===== src/rtl/control_seq_pkg.sv =====
// Shared types for the registered control sequencer: opcode/func encodings,
// select codes, FSM states, exception causes and the control bundle.
package control_seq_pkg;

  localparam int unsigned OPCODE_W = 4;
  localparam int unsigned FUNC_W   = 4;
  localparam int unsigned SEL_W    = 2;
  localparam int unsigned CAUSE_W  = 2;
  localparam int unsigned MC_CNT_W = 4;

  typedef enum logic [OPCODE_W-1:0] {
    OP_ARITHM = 4'h0,
    OP_LW     = 4'h1,
    OP_SW     = 4'h2,
    OP_BLT    = 4'h3,
    OP_BGT    = 4'h4,
    OP_BE     = 4'h5,
    OP_JMP    = 4'h6,
    OP_HALT   = 4'h7
  } opcode_t;

  typedef enum logic [FUNC_W-1:0] {
    ALU_ADD = 4'h0,
    ALU_SUB = 4'h1,
    ALU_AND = 4'h2,
    ALU_OR  = 4'h3,
    ALU_XOR = 4'h4,
    ALU_NOT = 4'h5,
    ALU_ROR = 4'h6,
    ALU_ROL = 4'h7,
    ALU_SHL = 4'h8,
    ALU_SHR = 4'h9,
    ALU_MUL = 4'hA,
    ALU_DIV = 4'hB
  } control_e;

  typedef enum logic [SEL_W-1:0] {
    SEL_NONE      = 2'b00,
    SEL_FOURBIT   = 2'b01,
    SEL_EIGHTBIT  = 2'b10,
    SEL_TWELVEBIT = 2'b11
  } sel_t;

  typedef enum logic [1:0] {
    RUN     = 2'd0,
    WAIT_MC = 2'd1,
    HALTED  = 2'd2,
    EXC     = 2'd3
  } ctrl_state_e;

  typedef enum logic [CAUSE_W-1:0] {
    EXC_NONE = 2'b00,
    EXC_DIV0 = 2'b01,
    EXC_OVF  = 2'b10,
    EXC_ILL  = 2'b11
  } exc_cause_e;

  typedef struct packed {
    logic alu_op;
    sel_t offset_sel;
    logic mem2r;
    logic memwr;
    logic reg_wr;
    logic r0_read;
    logic se_imm_a;
  } ctrl_bundle_t;

  // MUL and DIV occupy the ALU for several cycles
  function automatic logic is_multicycle(input control_e f);
    return (f == ALU_MUL) || (f == ALU_DIV);
  endfunction

endpackage


===== src/rtl/control_decode.sv =====
// Pure combinational opcode/func to control-bundle map with illegal flag.
module control_decode
  import control_seq_pkg::*;
(
  input  opcode_t      opcode,
  input  control_e     func,
  output ctrl_bundle_t bundle_c,
  output logic         illegal_c,
  output logic         multicycle_c
);

  // Decode table; unknown opcodes raise illegal with an empty bundle
  always_comb begin
    bundle_c     = '0;
    illegal_c    = 1'b0;
    multicycle_c = 1'b0;
    case (opcode)
      OP_ARITHM: begin
        bundle_c.reg_wr = 1'b1;
        if ((func == ALU_ROR) || (func == ALU_ROL) ||
            (func == ALU_SHL) || (func == ALU_SHR)) begin
          bundle_c.offset_sel = SEL_FOURBIT;
        end
        multicycle_c = is_multicycle(func);
      end
      OP_LW: begin
        bundle_c.alu_op     = 1'b1;
        bundle_c.mem2r      = 1'b1;
        bundle_c.reg_wr     = 1'b1;
        bundle_c.offset_sel = SEL_EIGHTBIT;
      end
      OP_SW: begin
        bundle_c.alu_op     = 1'b1;
        bundle_c.memwr      = 1'b1;
        bundle_c.offset_sel = SEL_EIGHTBIT;
      end
      OP_BLT, OP_BGT, OP_BE: begin
        bundle_c.r0_read    = 1'b1;
        bundle_c.se_imm_a   = 1'b1;
        bundle_c.offset_sel = SEL_EIGHTBIT;
      end
      OP_JMP: begin
        bundle_c.se_imm_a   = 1'b1;
        bundle_c.offset_sel = SEL_TWELVEBIT;
      end
      OP_HALT: begin
        bundle_c = '0;
      end
      default: begin
        illegal_c = 1'b1;
      end
    endcase
  end

endmodule


===== src/rtl/control_seq.sv =====
// Registered multi-cycle control sequencer: decode, MC hold, exception latch,
// sticky halt and retired-instruction counter.
module control_seq
  import control_seq_pkg::*;
#(
  parameter int unsigned OPCODE_W   = 4,
  parameter int unsigned FUNC_W     = 4,
  parameter int unsigned MC_LATENCY = 4,
  parameter int unsigned CNT_W      = 16
) (
  input  logic                clk,
  input  logic                rst_n,
  input  logic                instr_valid,
  input  logic [OPCODE_W-1:0] opcode,
  input  logic [FUNC_W-1:0]   func,
  input  logic                stall,
  input  logic                div0,
  input  logic                overflow,
  input  logic                exc_ack,
  output logic                ctrl_valid,
  output logic                alu_op,
  output logic [1:0]          offset_sel,
  output logic                mem2r,
  output logic                memwr,
  output logic                reg_wr,
  output logic                r0_read,
  output logic                se_imm_a,
  output logic                pc_hold,
  output logic                halt_sys,
  output logic                exc_valid,
  output logic [1:0]          exc_cause,
  output logic [CNT_W-1:0]    retired
);

  ctrl_bundle_t        dec_bundle;
  logic                dec_illegal;
  logic                dec_multicycle;

  ctrl_state_e         state_q, state_d;
  logic [MC_CNT_W-1:0] cnt_q, cnt_d;
  ctrl_bundle_t        mc_bundle_q, mc_bundle_d;
  ctrl_bundle_t        bundle_q, bundle_d;
  logic                valid_q, valid_d;
  logic                pc_hold_q, pc_hold_d;
  logic                halt_q, halt_d;
  logic                exc_valid_q, exc_valid_d;
  exc_cause_e          cause_q, cause_d;
  logic [CNT_W-1:0]    retired_q, retired_d;

  logic                flag_exc;
  logic                accept_try;
  exc_cause_e          flag_cause;

  control_decode u_decode (
    .opcode       (opcode_t'(opcode)),
    .func         (control_e'(func)),
    .bundle_c     (dec_bundle),
    .illegal_c    (dec_illegal),
    .multicycle_c (dec_multicycle)
  );

  // ALU flags outrank an illegal opcode; DIV0 outranks OVF
  always_comb begin
    flag_exc   = div0 | overflow;
    accept_try = instr_valid & ~stall;
    if (div0) begin
      flag_cause = EXC_DIV0;
    end else if (overflow) begin
      flag_cause = EXC_OVF;
    end else begin
      flag_cause = EXC_ILL;
    end
  end

  // Next-state and next-output logic
  always_comb begin
    state_d     = state_q;
    cnt_d       = cnt_q;
    mc_bundle_d = mc_bundle_q;
    bundle_d    = '0;
    valid_d     = 1'b0;
    halt_d      = halt_q;
    exc_valid_d = exc_valid_q;
    cause_d     = cause_q;

    case (state_q)
      RUN: begin
        if (flag_exc || (accept_try && dec_illegal)) begin
          state_d     = EXC;
          exc_valid_d = 1'b1;
          cause_d     = flag_cause;
          halt_d      = 1'b1;
        end else if (accept_try) begin
          if (dec_multicycle) begin
            state_d     = WAIT_MC;
            cnt_d       = MC_CNT_W'(MC_LATENCY - 1);
            mc_bundle_d = dec_bundle;
          end else begin
            valid_d  = 1'b1;
            bundle_d = dec_bundle;
            if (opcode_t'(opcode) == OP_HALT) begin
              state_d = HALTED;
              halt_d  = 1'b1;
            end
          end
        end
      end
      WAIT_MC: begin
        if (flag_exc) begin
          state_d     = EXC;
          exc_valid_d = 1'b1;
          cause_d     = flag_cause;
          halt_d      = 1'b1;
          cnt_d       = '0;
        end else if (!stall) begin
          if (cnt_q == MC_CNT_W'(1)) begin
            state_d  = RUN;
            cnt_d    = '0;
            valid_d  = 1'b1;
            bundle_d = mc_bundle_q;
          end else begin
            cnt_d = cnt_q - MC_CNT_W'(1);
          end
        end
      end
      HALTED: begin
        state_d = HALTED;
      end
      EXC: begin
        if (exc_ack) begin
          state_d     = RUN;
          exc_valid_d = 1'b0;
          cause_d     = EXC_NONE;
          halt_d      = 1'b0;
        end
      end
      default: begin
        state_d = RUN;
      end
    endcase

    pc_hold_d = (state_d != RUN) | stall;
    retired_d = retired_q + CNT_W'(valid_d);
  end

  // State and output registers
  always_ff @(posedge clk or negedge rst_n) begin
    if (!rst_n) begin
      state_q     <= RUN;
      cnt_q       <= '0;
      mc_bundle_q <= '0;
      bundle_q    <= '0;
      valid_q     <= 1'b0;
      pc_hold_q   <= 1'b0;
      halt_q      <= 1'b0;
      exc_valid_q <= 1'b0;
      cause_q     <= EXC_NONE;
      retired_q   <= '0;
    end else begin
      state_q     <= state_d;
      cnt_q       <= cnt_d;
      mc_bundle_q <= mc_bundle_d;
      bundle_q    <= bundle_d;
      valid_q     <= valid_d;
      pc_hold_q   <= pc_hold_d;
      halt_q      <= halt_d;
      exc_valid_q <= exc_valid_d;
      cause_q     <= cause_d;
      retired_q   <= retired_d;
    end
  end

  assign ctrl_valid = valid_q;
  assign alu_op     = bundle_q.alu_op;
  assign offset_sel = bundle_q.offset_sel;
  assign mem2r      = bundle_q.mem2r;
  assign memwr      = bundle_q.memwr;
  assign reg_wr     = bundle_q.reg_wr;
  assign r0_read    = bundle_q.r0_read;
  assign se_imm_a   = bundle_q.se_imm_a;
  assign pc_hold    = pc_hold_q;
  assign halt_sys   = halt_q;
  assign exc_valid  = exc_valid_q;
  assign exc_cause  = cause_q;
  assign retired    = retired_q;

endmodule


===== config.mk =====
export PLATFORM = asap7
export DESIGN_NAME = control_seq
export DESIGN_NICKNAME = d
export VERILOG_FILES = /design/src/rtl/control_seq_pkg.sv /design/src/rtl/control_decode.sv /design/src/rtl/control_seq.sv
export SDC_FILE = /design/constraint.sdc
export NUM_CORES = 1
export LEC_CHECK = 0
export BUFFER_PORTS_ARGS = -buffer_cell BUFx2_ASAP7_75t_R
export CAP_MARGIN = 10
export CELL_PAD_IN_SITES_DETAIL_PLACEMENT = 0
export CELL_PAD_IN_SITES_GLOBAL_PLACEMENT = 1
export CORE_MARGIN = 0.5
export CORE_UTILIZATION = 41
export CORNER = WC
export CTS_CLUSTER_DIAMETER = 15
export DETAILED_ROUTE_END_ITERATION = 10
export PLACE_DENSITY = 0.77
export SKIP_CTS_REPAIR_TIMING = 1
export SLEW_MARGIN = 25
export SYNTH_ARGS = -nofsm -noshare
export SYNTH_HDL_FRONTEND = slang
export SYNTH_HIERARCHICAL = 1
export SYNTH_MINIMUM_KEEP_SIZE = 0
export SYNTH_SLANG_ARGS = --single-unit

===== constraint.sdc =====
# times in ps, capacitances in fF
create_clock -name clk -period 367 [get_ports clk]
set_input_delay 18.35 -clock clk [delete_from_list [all_inputs] [get_ports clk]]
set_output_delay 18.35 -clock clk [all_outputs]
set_load 1 [all_outputs]

# Yosys cells after proc, flatten, opt, wreduce, memory -nomap -nowiden
# Index checks and enable logic that the tools add are counted.
# Widths: inputs -> output; s select.
classes:
  addsub: 2
  eq_ne: 27
  muxes: 55
  bitwise_logic: 5
  n_reduce_logical: 21
op_table:
  columns: ["cell", "n"]
  rows:
  - ["$mux 8", 6]
  - ["$eq 4x3->1 const B", 6]
  - ["$mux 2", 12]
  - ["$mux 4", 6]
  - ["$mux 1", 23]
  - ["$add 16x1->16", 1]
  - ["$eq 4x4->1 const B", 4]
  - ["$pmux 8 s2", 1]
  - ["$ne 2x2->1 const B", 6]
  - ["$ne 3x3->1 const B", 4]
  - ["$pmux 2 s3", 2]
  - ["$eq 4x1->1 const B", 2]
  - ["$eq 4x2->1 const B", 2]
  - ["$pmux 2 s4", 1]
  - ["$pmux 4 s2", 1]
  - ["$reduce_and 4->1", 2]
  - ["$reduce_or 8->1", 1]
  - ["$pmux 1 s3", 2]
  - ["$reduce_and 6->1", 1]
  - ["$logic_or 1x1->1", 5]
  - ["$reduce_and 5->1", 1]
  - ["$reduce_or 5->1", 1]
  - ["$eq 2x2->1 const B", 2]
  - ["$logic_not 4->1", 1]
  - ["13 further kinds", 17]
totals:
  ff_bits: 44
  input_bits: 15
  output_inout_bits: 30
  elab_cells: 132

# Longest topological paths before layout
# Gate-level depths: netlist of the first run.
depth:
  depth_word: 10
  depth_mapped: 10
  ltp_nobuf: 8

# Cells and area by module
# Netlist of the first run, hierarchy kept.
modules_own_cells:
  columns: ["mod", "instances", "cells_per_inst", "area_per_inst_um2", "seq_area_each_um2"]
  rows:
  - ["control_seq", 1, 233, 34.176, 16.680]
  - ["control_decode", 1, 29, 2.639, 0.000]

# Worst setup path before layout of the first run
# OpenSTA, ideal clock, no wires.
synth_timing:
  path_type: "register to register"
  startpoint: "register cnt_q[0]"
  endpoint: "register retired_q[12] (netlist: retired[12])"
  setup_time_ps: 34.2
  t_arrival_ps: 364.5
  required_time_ps: 332.8
  slack_ps: -31.7
  path_stages_with_launch: 7
  n_path_buf: 1
  period_less_slack_ps: 398.7
  cell_sequence: "DFFASRHQNx1 -> INVx2 -> AND5x2 -> AOI22x1 -> BUFx6f -> OR3x1 -> XNOR2x2"
synth_between:
  elab_chain_len: 6
synth_rtl:
  columns: ["item", "line_no", "source"]
  rows:
  - ["start, declared", "control_seq.sv:40", "logic [MC_CNT_W-1:0] cnt_q, cnt_d;"]
  - ["start signal, assigned", "control_seq.sv:161", "cnt_q <= cnt_d;"]
  - ["$eq 4x1->1", "control_seq.sv:116", "if (cnt_q == MC_CNT_W'(1)) begin"]
  - ["$mux 1", "control_seq.sv:116", null]
  - ["$mux 1", "control_seq.sv:115", "end else if (!stall) begin"]
  - ["$mux 1", "control_seq.sv:109", "if (flag_exc) begin"]
  - ["$pmux 1 s2", "control_seq.sv:86", "case (state_q)"]
  - ["$add 16x1->16", "control_seq.sv:143", "retired_d = retired_q + CNT_W'(valid_d);"]
  - ["named net retired_d[12]", "control_seq.sv:48", "logic [CNT_W-1:0] retired_q, retired_d;"]
  - ["end signal, assigned", "control_seq.sv:169", "retired_q <= retired_d;"]
  - ["end, declared", "control_seq.sv:48", null]
# The timed path passes the listed nets, and every way through them passes these cells.
# A chain may end at the register's enable or synchronous reset.

# Final worst setup path of the first run
layout_timing:
  startpoint: "register state_q[0]"
  endpoint: "register retired_q[9] (netlist: retired[9])"
layout_between:
  elab_chain_len: 3
  elab_cells_between_ends: 4
  classes_between: "1 x add/sub; 1 x eq/ne; 1 x mux; 1 x reduce/logical"
layout_rtl:
  columns: ["item", "line_no", "source"]
  rows:
  - ["start, declared", "control_seq.sv:39", "ctrl_state_e state_q, state_d;"]
  - ["start signal, assigned", "control_seq.sv:160", "state_q <= state_d;"]
  - ["$eq 2x1->1 or $logic_not 2->1 (tied branches)", "control_seq.sv:86", null]
  - ["$pmux 1 s2 *", "control_seq.sv:86", null]
  - ["$add 16x1->16 *", "control_seq.sv:143", null]
  - ["named net retired_d[9]", "control_seq.sv:48", null]
# The timed path passes the listed nets; every way through them passes the cells marked *.

==> run summary, run 1 <==
Setup violators final: 17
FF+latch count, synth: 44
Vias: 2774
Pwr Density: 4790 mW/mm^2
H-tree levels: 2
Worst-Margin Slew: 158 ps
# IOs: 45
Final nets: 412
M2 WL: 267 um
Post-synthesis simple-gate area fraction: 18.9%
Async SR Flop Fraction: 100%
Crit Path Class: reg -> reg
Distinct cells, synth: 38
Sink Count: 44
Compound-Gate Fraction of Synth Area: 16.7%
# fillers: 481
Crit path launch: state_q[0]
Mean Syn Cell Area: 0.141 sq um
Routed Wire Length: 699 um
Hold endpoint: exc_cause[0]
Unrepaired setup endpoints after global routing: true
First-pass GRT wire length: 1110 um
Post-synth top cells: INVx1 (56), DFFASRHQNx1 (44), AO21x1 (15)
Clock skew: 8.90 ps
Die H: 10.5 um
Vias/cell: 5.97
Reg2reg end: retired[9]
Reg2reg start: state_q[0]
Core Box Area: 86.3 sq um
Antenna cells: 0
R2r worst-path depth: 6
WL M4: 44 um
Worst hold start: div0
First DRT Iteration DRCs: 99
Worst EP required: 425 ps
Fmax: 2570 MHz
Period minus WS final: 389 ps
Min-Delay Path Class: in -> reg
Hold Path Depth: 5
Startpoint Class: flop
Fraction of the mapped netlist area in adder cells: 0%
First drt pass iteration count: 4
CTS tree: built
Setup TNS: -260 ps
Post-Syn Area: 36.8 sq um
DRT antenna net count: 0
Std cell rows: 34
Total congestion overflow: 0
Largest net degree at the start of global routing: 25
Max VDD drop: 0.00190 V
Pins Over Slew Limit: 0
Final Core Density: 55.2%
M3 routed WL: 371 um
Routed wire per std cell: 1.50 um
Seq/Total Area, Yosys: 45.3%
Reg clk slew, reported paths: 60 ps
Largest family of logic cells by synthesized area: simple AND/OR/NAND/NOR gates
Failing checks: negative setup slack
Die Span X: 10.5 um
Clock Root Buffer: BUFx2
Relative slew slack: 50.8%
Leakage power: 553 nW
Proportion of layout cells with a drive suffix above 1: 43.1%
Port bufs: 43
MaxCap Viol Count: 0
Full die area: 110 sq um
Initial Utilization: 42.7%
Max Buffers Root-to-Sink: 2
Outcome: finished, violations left
Final Total Pwr: 228 uW
Post-DP Area: 45.9 sq um
Number of global-route vias before repair: 2539
CP Capture Type: flop
Area share of the largest cell type after synthesis: 45.3%
CP max FO: 8
Dominant cells by area after synthesis: DFFASRHQNx1 (45%), INVx1 (6.7%), XNOR2x2 (3.9%)
Setup WS post-layout: -21.9 ps
Most common cell in the synthesized netlist: INVx1
RePlAce Congestion: 0.518
Syn. warnings: 33
Largest area contributor in the netlist: DFFASRHQNx1
CTS Buf Count: 5
Design Area, Final: 47.6 sq um
Reg-to-reg setup timing slack: -22 ps
DRC Markers: 0
Post-synth top flop: DFFASRHQNx1
Final Cycle Share: 106%
Final Hold Vio Count: 0
Worst skew pair latency: 83 ps
XOR/XNOR Fraction of Synth Area: 6.77%
Worst EP arrival: 447 ps
GRT Overall Usage: 7.71%
Synthesized instance count: 262
Detailed Place HPWL: 533 um
Layout area overhead: 29.3%
-- worst max path at each step --
stage | end | slack, ps | cells after the start
2_1_floorplan | retired[12] | -26 | 6
5_1_grt | retired[9] | -33 | 6
6_report | retired[9] | -22 | 6
3_5_place_dp | retired[5] | -32 | 10
3_3_place_gp | retired[5] | -28 | 10
4_1_cts | retired[5] | -28 | 6
-- kinds of logic after synthesis --
family / after synthesis
buffers and inverters: 79
and+or+nand+nor: 69
AOI/OAI and AO/OA: 54
DFF: 44
xor gates and xnor gates: 15
other: 1
-- layout make-up --
cell class | count | area, sq um | share of cell area [%]
Tie cell | 44 | 1.92 | 4.04
Clock inverter | 2 | 0.146 | 0.306
Multi-Input combinational cell | 138 | 15.8 | 33.1
Clock buffer | 5 | 0.365 | 0.766
Tap cell | 68 | 1.98 | 4.17
Sequential cell | 44 | 16.7 | 35.0
Inverter | 59 | 2.70 | 5.67
Timing Repair Buffer | 105 | 8.03 | 16.9
-- flip-flops by register name, indices dropped and copies added (netlist names) --
signal       cells
exc_valid        1
pc_hold          1
halt_sys         1
exc_cause        2
offset_sel       2
reg_wr           1
memwr            1
retired         16
se_imm_a         1
mem2r            1
cnt_q            4
ctrl_valid       1
state_q          2
mc_bundle_q      8
alu_op           1
r0_read          1
-- placed cells by master, fill, tap and decap left out, types with 2 or more instances in the layout --
cell type,count
OR4x1,5
INVx3,2
NOR2x1,8
OR2x4,2
BUFx3,6
DFFASRHQNx1,44
OA211x2,5
TIEHIx1,44
NAND2x1,8
BUFx6f,4
AND2x2,8
OR4x2,4
XNOR2x1,6
INVx2,5
AO21x1,15
XNOR2x2,9
AND3x1,12
INVx1,53
AO32x1,12
OR3x1,10
OR5x2,3
AOI22x1,2
OA21x2,11
BUFx2,100
AOI21x1,3
AND5x2,2
-- where the power goes --
group | total (mW) | internal, mW | switching, mW
logic | 0.0830 | 0.0414 | 0.0411
clock network | 0.0488 | 0.0130 | 0.0359
registers | 0.0961 | 0.0888 | 0.00716
-- per-layer routing --
layer / part of all wire (%) / GRT usage [%] / up-vias
M1: - / - / 1076
M2: 38 / 17.0 / 1546
M3: 53 / 16.4 / 124
M4: 6.3 / 2.21 / 28
M5: 2.3 / 1.95 / 0
M6: 0 / 0 / 0
M7: 0 / 0 / -
-- per-stage QoR --
step                worst slack, ps  cells  hold slack [ps]
finish                        -21.9    465             9.33
global route                  -33.4    465             6.10
CTS                           -27.7    451            -43.9
detailed placement            -32.1    444             59.1
global placement              -28.2    444             58.4
floorplan                     -26.0    305            -9.90
-- worst max-delay path, stage by stage, from the launching register on --
cell	delay [ps]
DFFASRHQNx1	115
INVx1	31
AND3x4	47
AOI22x1	21
BUFx6f	36
OR4x2	69
XNOR2x2	45
(Power assumes the default switching activity.)
==> run 2: changes to the inputs <==
==> constraint.sdc (replaced) <==
# times in ps, capacitances in fF
create_clock -name clk -period 367 [get_ports clk]
set_input_delay 73.4 -clock clk [delete_from_list [all_inputs] [get_ports clk]]
set_output_delay 73.4 -clock clk [all_outputs]
set_load 1 [all_outputs]
==> run summary, run 2 (synthesis gave the netlist of run 1 again) <==
Outcome: finished, violations left
Failing checks: negative setup slack
Switching Fraction: 35.4%
Final Cycle Share: 106%
Setup WS post-layout: -20.3 ps
Crit Path Class: reg -> reg
Fmax: 2580 MHz
Clock skew: 7.97 ps
Startpoint Class: flop
Largest net degree at the start of global routing: 33
Routed wire per std cell: 1.44 um
Most common cell after layout, fill and taps aside: BUFx2
Detailed Place HPWL: 527 um
Worst-Margin Slew: 98.2 ps
Setup TNS: -169 ps
GRT Overall Usage: 7.88%
Vias: 2709
First-pass GRT wire length: 1140 um
Final nets: 407
RePlAce Congestion: 0.515
Min-Delay Path Class: in -> async
Sequential Power Share: 40.5%
Final Hold Vio Count: 0
Design Area, Final: 47.6 sq um
H-tree levels: 2
First drt pass iteration count: 3
Layout area overhead: 29.2%
First DRT Iteration DRCs: 40
Sink Count: 44
Most frequent cells in the layout: BUFx2 (92), INVx1 (50), DFFASRHQNx1 (44), TIEHIx1 (44), AO21x1 (15)
Std cell rows: 34
Reg2reg end: retired[14]
Pins Over Slew Limit: 0
Core Box Area: 86.3 sq um
Initial Utilization: 42.7%
CP max FO: 8
Full die area: 110 sq um
Logic pwr share: 34.6%
Clk pwr share: 24.9%
Worst EP required: 424 ps
Post-DP Area: 46.3 sq um
Relative slew slack: 69.3%
Reg2reg start: state_q[0]
Max Buffers Root-to-Sink: 2
CTS tree: built
Die Span X: 10.5 um
# IOs: 45
Worst skew pair latency: 83 ps
Period minus WS final: 387 ps
DRC Markers: 0
R2r worst-path depth: 6
Leakage power: 552 nW
Hold WS: 7.21 ps
Internal power: 152 uW
Die H: 10.5 um
Clock Root Buffer: BUFx2
Routed Wire Length: 662 um
Slowest-stage cell, CP: DFFASRHQNx1
Total congestion overflow: 0
Port bufs: 43
Critical-path cell list: INVx1, AND3x2, AOI22x1, BUFx6f, OR3x1, XNOR2x2
Switch Pwr: 83.4 uW
Slowest Stage Delay on Critical Path: 112 ps
CP Capture Type: flop
Reg clk slew, reported paths: 61 ps
Place WS: -105 ps
Number of global-route vias before repair: 2573
Max FFs per register: 16
DRT antenna net count: 0
# fillers: 499
Worst path bufs/invs: 2
Antenna cells: 0
Setup violators final: 25
CTS Buf Count: 5
Vias/cell: 5.88
Worst EP arrival: 444 ps
CP delay by family, top: flip-flops
Reg-to-reg setup timing slack: -20 ps
Unrepaired setup endpoints after global routing: true
MaxCap Viol Count: 0
Pwr Density: 4960 mW/mm^2
Proportion of layout cells with a drive suffix above 1: 43.3%
Max VDD drop: 0.00145 V
[run 2: cell types whose count changed in the layout (fill, tap and decap cells not counted), moves of 2 or more]
| cell | change |
|---|---|
| BUFx2 | -8 |
| BUFx3 | +6 |
| BUFx6f | -2 |
| INVx1 | -3 |
[run 2: worst max-delay path by stage]
stage	startpoint	to	slack (ps)	cells past startpoint
3_3_place_gp	opcode[2]	retired[8]	-99	10
3_5_place_dp	opcode[2]	retired[15]	-105	10
6_report	state_q[0]	retired[14]	-20	6
2_1_floorplan	opcode[2]	retired[8]	-60	10
5_1_grt	state_q[0]	retired[14]	-30	6
4_1_cts	cnt_q[0]	retired[14]	-37	6
[run 2: area by class of cell]
type | count | area [sq um] | area share (%)
clock inverters | 1 | 0.0729 | 0.153
tie cells | 44 | 1.92 | 4.05
inverters | 59 | 2.89 | 6.07
multi-input cells | 138 | 15.8 | 33.2
repair buffers | 100 | 7.61 | 16.0
well taps | 68 | 1.98 | 4.17
clock buffers | 7 | 0.642 | 1.35
flip-flops and latches | 44 | 16.7 | 35.1
[run 2: power by group through the flow]
stage	Combinational [mW]	Sequential, mW	Clock [mW]
global route	0.0859	0.0962	0.0635
detailed placement	0.0785	0.0986	0
CTS	0.0787	0.0960	0.0601
floorplan	0.0519	0.0996	0
global placement	0.0777	0.0984	0
finish	0.0815	0.0955	0.0588
[run 2: stage by stage]
stage               utilization (%)  total power [mW]  instances
floorplan                         -             0.151        305
global placement               53.7             0.176        449
detailed placement             53.7             0.177        449
CTS                            54.5             0.235        457
global route                   55.2             0.246        461
finish                         55.2             0.236        461
[run 2: metal layers]
metal  track usage, %  routed length [um]
M2               17.9                 252
M3               16.5                 339
M4               1.88                  52
M5               2.10                  18
M6                  0                   0
M7                  0                   0
==> run 3: changes to the inputs <==
- CORE_ASPECT_RATIO: unset -> 1.75
- SLEW_MARGIN: 25 -> 20
==> run summary, run 3 (synthesis gave the netlist of run 1 again) <==
Outcome: finished, violations left
Failing checks: negative setup slack
Std cell rows: 46
Die Span X: 8.16 um
Largest net degree at the start of global routing: 45
Final nets: 405
Worst path bufs/invs: 2
Most common cell after layout, fill and taps aside: BUFx2
Unrepaired setup endpoints after global routing: true
Placed Cells incl. Taps: 474
Critical-path cell list: INVx1, AND3x2, AOI22x1, BUFx6f, OR4x2, XNOR2x2
Setup TNS: -179 ps
CP Capture Type: flop
Reg2reg end: retired[9]
CP max FO: 8
Clock Root Buffer: BUFx4
Layout area overhead: 30.9%
Fmax: 2580 MHz
H-tree levels: 2
Routed wire per std cell: 1.39 um
Slowest Stage Delay on Critical Path: 107 ps
Max VDD drop: 0.00195 V
Routed Wire Length: 672 um
Vias/cell: 5.52
RePlAce Congestion: 0.522
Detailed Place HPWL: 538 um
Clk pwr share: 27.1%
Clock skew: 4.98 ps
Pwr Density: 5070 mW/mm^2
First DRT Iteration DRCs: 48
Post-DP Area: 47.1 sq um
Switch Pwr: 83.4 uW
Reg2reg start: state_q[0]
Worst skew pair latency: 82 ps
First-pass GRT wire length: 1140 um
CTS Buf Count: 5
DRT antenna net count: 0
Reg-to-reg setup timing slack: -20 ps
Leakage power: 551 nW
Full die area: 110 sq um
Max FFs per register: 16
# IOs: 45
MaxCap Viol Count: 0
Place WS: -95.0 ps
Pins Over Slew Limit: 0
Most frequent cells in the layout: BUFx2 (87), INVx1 (53), DFFASRHQNx1 (44), TIEHIx1 (44), AO21x1 (15)
Worst-Margin Slew: 140 ps
Setup violators final: 14
Core Box Area: 87.9 sq um
Final Hold Vio Count: 0
Min-Delay Path Class: in -> async
Total congestion overflow: 0
R2r worst-path depth: 6
Internal power: 160 uW
Die H: 13.5 um
Reg clk slew, reported paths: 37 ps
Number of global-route vias before repair: 2641
Port bufs: 43
Period minus WS final: 387 ps
Startpoint Class: flop
Sink Count: 44
Logic pwr share: 33.7%
Switching Fraction: 34.1%
Initial Utilization: 41.9%
Setup WS post-layout: -20.2 ps
Non-filler cells, final: 483
Antenna cells: 0
Proportion of layout cells with a drive suffix above 1: 42.2%
Worst EP arrival: 441 ps
Slowest-stage cell, CP: DFFASRHQNx1
CP delay by family, top: simple AND/OR/NAND/NOR gates
Design Area, Final: 48.2 sq um
Final Cycle Share: 106%
Relative slew slack: 56.3%
DRC Markers: 0
First drt pass iteration count: 4
Max Buffers Root-to-Sink: 2
Crit Path Class: reg -> reg
Worst EP required: 421 ps
# fillers: 505
GRT Overall Usage: 8.12%
Sequential Power Share: 39.2%
CTS tree: built
Vias: 2668
## run 3: final cells by class
type	instances	area (sq um)	share of cell area [%]
well taps	92	2.68	5.57
inverters	59	2.84	5.90
repair buffers	98	7.52	15.6
multi-input cells	138	15.7	32.5
clock inverters	1	0.0729	0.151
flip-flops and latches	44	16.7	34.6
clock buffers	7	0.787	1.63
tie cells	44	1.92	3.99
## run 3: metal layers
layer	part of all wire (%)	wire, um	global-route usage (%)
M7	0	0	0
M5	2.8	19	3.08
M4	7.1	48	1.95
M6	0	0	0
M3	57	382	18.6
M2	33	221	15.5
## run 3: worst register-to-register path: cells and delay by family (launching register included)
kind / cells / stage delay [ps]
XOR/XNOR: 1 / 45
AO/OA/AOI/OAI: 1 / 24
AND/OR/NAND/NOR: 2 / 119
buffers and inverters: 2 / 64
flip-flops: 1 / 107
## run 3: worst max path at each step
stage,startpoint,to,cells after the start
floorplan,opcode[2],retired[8],10
global placement,opcode[2],retired[3],10
detailed placement,opcode[2],mc_bundle_q[0],9
CTS,cnt_q[0],retired[3],6
global route,state_q[0],retired[2],6
finish,state_q[0],retired[9],6
## run 3: power by group through the flow
stage / Sequential (mW) / Combinational [mW] / Clock, mW
floorplan: 0.0996 / 0.0519 / 0
global placement: 0.0981 / 0.0813 / 0
detailed placement: 0.0982 / 0.0816 / 0
CTS: 0.0958 / 0.0818 / 0.0679
global route: 0.0964 / 0.0872 / 0.0708
finish: 0.0958 / 0.0822 / 0.0662
## run 3: metrics by stage
stage                     power [mW]  util, %  hold slack, ps
after global routing           0.254     54.8            22.2
final                          0.244     54.8            22.7
after CTS                      0.245     54.6            24.2
after global placement         0.179     53.6            85.9
after detailed placement       0.180     53.6            87.3
after floorplan                0.151        -            45.2
